$ cat config.mk
export PLATFORM = asap7
export DESIGN_NAME = instr_fetch_unit
export DESIGN_NICKNAME = d
export VERILOG_FILES = /design/src/rtl/instr_fetch_unit.sv
export SDC_FILE = /design/constraint.sdc
export NUM_CORES = 1
export LEC_CHECK = 0
export ABC_AREA = 1
export BUFFER_PORTS_ARGS = -buffer_cell BUFx3_ASAP7_75t_R
export CORE_MARGIN = 1
export CORE_UTILIZATION = 45
export CORNER = TC
export DETAILED_ROUTE_END_ITERATION = 8
export PLACE_DENSITY = 0.79
export SKIP_LAST_GASP = 1
export SYNTH_ARGS = -nofsm -noshare
export SYNTH_HDL_FRONTEND = slang
export SYNTH_SLANG_ARGS = --single-unit
$ cat constraint.sdc
# times in ps, capacitances in fF
create_clock -name clk -period 761 [get_ports clk]
set_input_delay 228.3 -clock clk [delete_from_list [all_inputs] [get_ports clk]]
set_output_delay 228.3 -clock clk [all_outputs]
set_load 2 [all_outputs]
$ cat src/rtl/instr_fetch_unit.sv
// Fetch stage: owns the PC, drives the instruction ROM address and
// buffers fetched {pc, instr} pairs in a prefetch FIFO for decode.
module instr_fetch_unit #(
  parameter logic [31:0] RESET_PC = 32'h0000_0000,
  parameter int          DEPTH    = 2
) (
  input  logic                       clk,
  input  logic                       reset,
  output logic [31:0]                imem_addr,
  input  logic [31:0]                imem_data,
  output logic                       out_valid,
  input  logic                       out_ready,
  output logic [31:0]                out_pc,
  output logic [31:0]                out_instr,
  input  logic                       redirect_valid,
  input  logic [31:0]                redirect_pc,
  output logic [$clog2(DEPTH):0]     fifo_count
);

  localparam int AW = $clog2(DEPTH);
  localparam int CW = AW + 1;
  localparam logic [CW-1:0] FULL = CW'(DEPTH);
  localparam logic [AW-1:0] PTR_ONE = AW'(1);
  localparam logic [CW-1:0] CNT_ONE = CW'(1);

  typedef struct packed {
    logic [31:0] pc;
    logic [31:0] instr;
  } fetch_ent_t;

  fetch_ent_t        mem [DEPTH];
  fetch_ent_t        head;
  logic [31:0]       fetch_pc;
  logic [AW-1:0]     rd_ptr;
  logic [AW-1:0]     wr_ptr;
  logic [CW-1:0]     count;
  logic              pop;
  logic              push;

  assign imem_addr  = fetch_pc;
  assign fifo_count = count;
  assign out_valid  = (count != '0);

  // A redirect suppresses the pop so the head is never consumed on a flush.
  assign pop  = out_valid & out_ready & ~redirect_valid;
  assign push = ~redirect_valid & ((count < FULL) | pop);

  assign head      = mem[rd_ptr];
  assign out_pc    = out_valid ? head.pc    : 32'h0;
  assign out_instr = out_valid ? head.instr : 32'h0;

  // Storage carries no reset; outputs are masked while the FIFO is empty.
  always_ff @(posedge clk) begin
    if (push) begin
      mem[wr_ptr] <= '{pc: fetch_pc, instr: imem_data};
    end
  end

  always_ff @(posedge clk or posedge reset) begin
    if (reset) begin
      fetch_pc <= RESET_PC;
      rd_ptr   <= '0;
      wr_ptr   <= '0;
      count    <= '0;
    end else if (redirect_valid) begin
      fetch_pc <= {redirect_pc[31:2], 2'b00};
      rd_ptr   <= '0;
      wr_ptr   <= '0;
      count    <= '0;
    end else begin
      if (push) begin
        fetch_pc <= fetch_pc + 32'd4;
        wr_ptr   <= wr_ptr + PTR_ONE;
      end
      if (pop) begin
        rd_ptr <= rd_ptr + PTR_ONE;
      end
      unique case ({push, pop})
        2'b10:   count <= count + CNT_ONE;
        2'b01:   count <= count - CNT_ONE;
        default: count <= count;
      endcase
    end
  end

endmodule

==> summary.txt, run 1 <==
Yosys
  • Register area share after synthesis: 41.92%
  • Cell taking the most area after synthesis: DFFHQNx1
  • Syn Inst Count: 922
  • Synth cell types: 29
  • Most common cell in the netlist: AO21x1
  • Syn avg cell area: 0.1269 um2
  • Post-synth top area share: 30.90%
  • Synthesized cell area: 117.0 um2
  • Flop and latch count out of synthesis: ~160
  • Top cells by area, synth: DFFHQNx1 (31%), DFFASRHQNx1 (11%), AO21x1 (11%)
  • Async SR Flop Fraction: between 20 and 25%
  • Top post-synthesis cells by count: AO21x1 (141), NOR2x1 (126), DFFHQNx1 (124)
  • Most common flop cell mapped by yosys: DFFHQNx1
  • Syn. warnings: 1

Timing
  • Final Max Slew Viols: 0
  • Final period utilization: between 80 and 90%
  • RSZ-0062 raised after global routing: false
  • Final Setup Violations: 0
  • Skew final: between 6 and 7 ps
  • Worst-Margin Slew: 201.5 ps
  • Slew margin rel.: between 30% and 40%
  • Min Tclk post-route: ~620 ps
  • Final-report hold violation count: 0
  • Setup tns final: 0 ps
  • WHS: 64.77 ps
  • Max frequency: around 1600 MHz

Clock tree
  • Clock Sinks: roughly 160
  • H-tree depth: 4
  • Cts bufs inserted: 17
  • Root Driver: BUFx4
  • CTS clk-pin slew, worst paths: between 15 and 20 ps
  • Hold buffer count at CTS: 0
  • Clock Tree Buf Depth: 2
  • Clock Latency Late Sink: roughly 85 ps
  • Postcts setup bufs: 0
  • CTS tree: done
  • Post_cts resized: 0

Setup path
  • Crit Path Class: flop to output port
  • Nature of the critical path endpoint: output port
  • Worst Path Required: 533 ps
  • WP buf/inv: 2
  • Worst r2r src: fifo_count[1]
  • Worst r2r path cells: 6
  • Worst-path maximum fanout: 50
  • Slowest CP cell: DFFASRHQNx1
  • Crit-path leading delay family: flip-flops
  • Internal reg-to-reg setup slack: ~410 ps
  • CP Cell Sequence: BUFx6f, NAND2x1, OA211x2, BUFx3
  • Max incr delay on CP: about 130 ps
  • Worst setup SP type: flop
  • Data arrival, critical path: 389 ps
  • Reg2Reg Capture Point: mem[1][50]

Min path
  • Worst hold stages: 2
  • Hold Path Origin: mem[1][47]
  • Hold Crit Class: flop to flop
  • Min-Delay Endpoint: mem[1][47]

Final layout
  • Count of antenna diodes in the layout: 0
  • Total Nets Final: ~1100
  • Fillers: between 1000 and 1500
  • Design Area, Final: 137.9 um2
  • Non-filler cells, final: ~1200
  • Ratio of cells with drive above 1 in the final layout: slightly below 30%
  • Layout area overhead: 17.82%

Global routing
  • Total GRT Usage: between 8 and 9%
  • Pin count of the biggest net entering global routing: 89
  • First-pass GRT wire length: 3.809 mm
  • Global route total overflow: 0
  • Vias in the first global route: about 8000

Drt
  • Drt total wl: around 2.4 mm
  • Iter 0 DRT Violations: around 230
  • DRT Pass-1 Iters: 4
  • Avg Vias per Cell: just under 7
  • Via count: between 8000 and 9000
  • Antenna Violating Nets Remaining: 0
  • Drt drc: 0
  • Drt wl/cell: around 2.0 um

Die
  • Row cnt: between 50 and 60
  • Top Ports: 167
  • Core Area: around 260 um2
  • Initial core utilization: 45.64%
  • Die width: roughly 18 um
  • Die Ht: ~18 um
  • DIE AREA: between 300 and 400 um2

Job
  • Max_cap viols: 0

Place
  • Placed Instances: approximately 1200
  • Post-DP HPWL: between 1.5 and 2 mm
  • Area after DPL: ~130 um2
  • Port Buffers: 160
  • GPL Wtd Cong: 0.5300

Pwr
  • Peak supply drop: 2.124 mV
  • Power density over cell area: ~5900 mW/mm2
  • Static leakage: roughly 110 nW

Status
  • Outcome: completed
[state kept, by name, summed over array words and instances (netlist names)]
register	count
wr_ptr	1
fifo_count	2
rd_ptr	1
mem	124
imem_addr	30
[metrics by stage]
step / power [mW] / utilization, % / setup WS [ps]
floorplan: 0.5062 / - / 333.6
global placement: 0.5546 / 51.25 / 219.3
detailed placement: 0.5570 / 51.25 / 214.4
CTS: 0.8225 / 53.78 / 151.0
global route: 0.8421 / 53.78 / 131.4
finish: 0.8179 / 53.78 / 143.2
[where the power goes]
| group | switching, mW | internal (mW) |
|---|---|---|
| Combinational | 0.105 | 0.104 |
| Sequential | 0.0325 | 0.307 |
| Clock | 0.101 | 0.168 |
[cells by family after synthesis]
group	synth area share (%)
compound gates	23.91
xor+xnor	0.8349
other cells	0.07477
flops	41.92
simple gates	24.40
buf+inv	8.860
[worst max-delay path by stage]
stage	cells after the start	end	slack, ps	from
5_1_grt	4	out_instr[1]	131	rd_ptr
3_5_place_dp	6	mem[1][57]	214	redirect_valid
3_3_place_gp	6	mem[1][59]	219	redirect_valid
4_1_cts	4	out_pc[30]	151	rd_ptr
2_1_floorplan	4	out_instr[22]	334	fifo_count[1]
6_report	4	out_pc[24]	143	rd_ptr
[routing by layer]
layer,vias to the layer above,wire length (um),track usage (%)
M7,-,0,0
M6,0,0,0
M5,0,74,2.171
M4,90,251,2.856
M3,448,1186,18.10
M2,4475,902,20.82
M1,3279,-,-
[layout make-up]
class	count	area (um2)	share of cell area [%]
Multi-Input combinational cell	587	57.50	41.71
Sequential cell	158	49.05	35.58
Timing Repair Buffer	169	14.96	10.85
Clock buffer	26	5.876	4.262
Inverter	107	4.768	3.458
Tap cell	118	3.441	2.496
Tie cell	38	1.662	1.206
Clock inverter	6	0.5978	0.4336
[worst min-delay path, cell delays in order, from the launching register on]
cell      delay [ps]
DFFHQNx1          48
INVx1             10
AO21x1            20
[placed cells by master (no fill, tap or decap), types with 19 or more instances in the layout]
cell type      n
BUFx3        166
AO21x1       141
NOR2x1       126
DFFHQNx1     124
NAND2x1      107
INVx1        101
OA211x2       64
AND3x1        39
DFFASRHQNx1   34
TIEHIx1       34
OAI21x1       26
BUFx10        19
Power figures use the tool's default switching activity.
==> run 2, diff against run 1 <==
Settings changed: PLACE_DENSITY 0.79 to 0.82.
Clock period 761 ps to 500 ps, I/O delays scaled along.
==> run 2 against run 1 <==
Critical path depth grew 1. Clock power rose by 29%. Clock skew fell by 0.35 ps. Worst setup slack worse by 120 ps. Register-to-register slack got worse by 230 ps. Non-clock buffer count rose by 3. Cell area down 0.33%. Core utilization down 0.18 points. Cell count rose by 0.25%. First-iteration DRC count fell by 30%. Highest routed layer unchanged.
==> summary.txt, run 2 (synthesis results as in run 1) <==
Setup path
  • WP buf/inv: 3
  • Max incr delay on CP: 63 ps
  • Worst r2r src: fifo_count[1]
  • Worst Path Required: approximately 350 ps
  • Crit Path Class: flop to output port
  • Slowest CP cell: DFFASRHQNx1
  • Crit. Startpoint: fifo_count[1]
  • Worst-path maximum fanout: 37
  • Data arrival, critical path: 324 ps
  • CP Cell Sequence: AND2x2, INVx3, BUFx10, OA211x2, BUFx3
  • Nature of the critical path endpoint: output port
  • Worst setup SP type: flop
  • Crit-path leading delay family: buffers and inverters

Drt
  • DRT Pass-1 Iters: 4
  • Wl on M2: roughly 900 um
  • Drt total wl: ~2.4 mm
  • WL M4: 266 um
  • Antenna Violating Nets Remaining: 0
  • Via count: roughly 8300
  • Avg Vias per Cell: 6.880
  • Drt drc: 0
  • Iter 0 DRT Violations: 160
  • Drt wl/cell: about 2.0 um
  • M3 WL: between 1 and 1.5 mm

Global routing
  • Vias in the first global route: 7685
  • Pin count of the biggest net entering global routing: between 90 and 100
  • Global route total overflow: 0
  • First-pass GRT wire length: approximately 3.8 mm
  • Total GRT Usage: approximately 9%

Final layout
  • Area of the multi-input gates: between 50 and 60 um2
  • Ratio of cells with drive above 1 in the final layout: just under 30%
  • Register area: roughly 49 um2
  • Layout area overhead: 17.43%
  • Max FFs per register: approximately 120
  • Count of antenna diodes in the layout: 0
  • Commonest non-fill, non-tap cell in the layout: BUFx3
  • Total Nets Final: about 1100
  • Fillers: around 1300
  • Biggest register: mem
  • Most frequent cells in the layout: BUFx3 (167), AO21x1 (141), NOR2x1 (126), DFFHQNx1 (124), NAND2x1 (107)

Clock tree
  • Clock Latency Late Sink: 85 ps
  • Hold buffer count at CTS: 0
  • H-tree depth: 4
  • CTS tree: done
  • Cts bufs inserted: 17
  • Clock Tree Buf Depth: 2
  • Clock Sinks: 158
  • CTS clk-pin slew, worst paths: roughly 16 ps
  • Root Driver: BUFx4

Pwr
  • Final Power: roughly 1.2 mW
  • Register share of total power: 43.5%
  • Switch share: about 30%
  • Internal power: 0.8236 mW
  • Clock power share: about 29%
  • NetSw: around 0.36 mW
  • Power density over cell area: approximately 8600 mW/mm2
  • Static leakage: around 110 nW
  • Peak supply drop: 3.181 mV
  • Combinational power share: between 20% and 30%

Status
  • Outcome: completed

Timing
  • Final Max Slew Viols: 0
  • Final period utilization: roughly 95%
  • Setup tns final: 0 ps
  • Worst-Margin Slew: 204.5 ps
  • Max frequency: ~2100 MHz
  • Final-report hold violation count: 0
  • Slew margin rel.: 36.10%
  • Final Setup Violations: 0
  • RSZ-0062 raised after global routing: false
  • Skew final: ~6.4 ps
  • Min Tclk post-route: ~470 ps

Min path
  • Hold Path Origin: mem[1][17]
  • Hold Crit Class: flop to flop

Die
  • Core Area: 256.3 um2
  • DIE AREA: 328.5 um2
  • Die width: 18.12 um
  • Row cnt: between 50 and 60
  • Initial core utilization: between 40% and 50%
  • Top Ports: ~170
  • Die Ht: between 15 and 20 um

Job
  • Max_cap viols: 0

Place
  • GPL Wtd Cong: roughly 0.53
  • Post-DP HPWL: approximately 1.7 mm
  • Port Buffers: 160
## run 2: area by class of cell
cell class,instances,area share [%]
clock inverters,10,0.7852
well taps,118,2.504
repair buffers,172,11.21
multi-input cells,587,41.85
inverters,107,3.480
tie cells,38,1.210
clock buffers,22,3.268
flip-flops and latches,158,35.70
## run 2: worst reg2reg max path, stage delays in order (launching register included)
cell         delay [ps]
DFFASRHQNx1          63
BUFx3                24
NOR2x2               15
NOR2x2               16
BUFx6f               44
INVx1                78
AOI21x1              33
AO21x1               22
## run 2: final timing paths
path                            endpoint  slack [ps]  depth (start not counted)
min in group asynchronous   imem_addr[8]          92                          2
max in group asynchronous  imem_addr[29]         307                          3
hold reg to reg               mem[1][17]          65                          2
setup / recovery            out_instr[1]          26                          5
setup reg to reg           imem_addr[22]         185                          7
hold / removal                mem[1][17]          65                          2
## run 2: timing repair
action,in CTS,in global routing
setup buffers,0,1
resized for setup,0,2
endpoints found under the setup margin,0,36
## run 2: per-stage QoR
stage          utilization [%]  std cells  worst slack (ps)  hold slack [ps]  area [um2]
2_1_floorplan                -        958             150.9            63.34       118.6
3_3_place_gp             51.37       1179             82.15            64.45       131.7
3_5_place_dp             51.37       1179             84.58            64.54       131.7
4_1_cts                  53.54       1211           0.07341            65.04       137.2
5_1_grt                  53.60       1212             7.020            65.96       137.4
6_report                 53.60       1212             26.26            64.62       137.4
## run 2: routing by layer
metal  GRT usage (%)  vias to the layer above  part of all wire (%)
M6                 0                        0                     0
M3             17.92                      462                    48
M1                 -                     3286                     -
M2             20.11                     4496                    37
M7                 0                        -                     0
M4             3.072                       95                    11
M5             2.568                        0                   3.4
## run 2: power groups by stage
stage,sequential [mW],clock (mW),combinational (mW)
2_1_floorplan,0.519,0,0.251
3_3_place_gp,0.526,0,0.319
3_5_place_dp,0.527,0,0.321
4_1_cts,0.516,0.352,0.323
5_1_grt,0.519,0.363,0.339
6_report,0.516,0.348,0.322
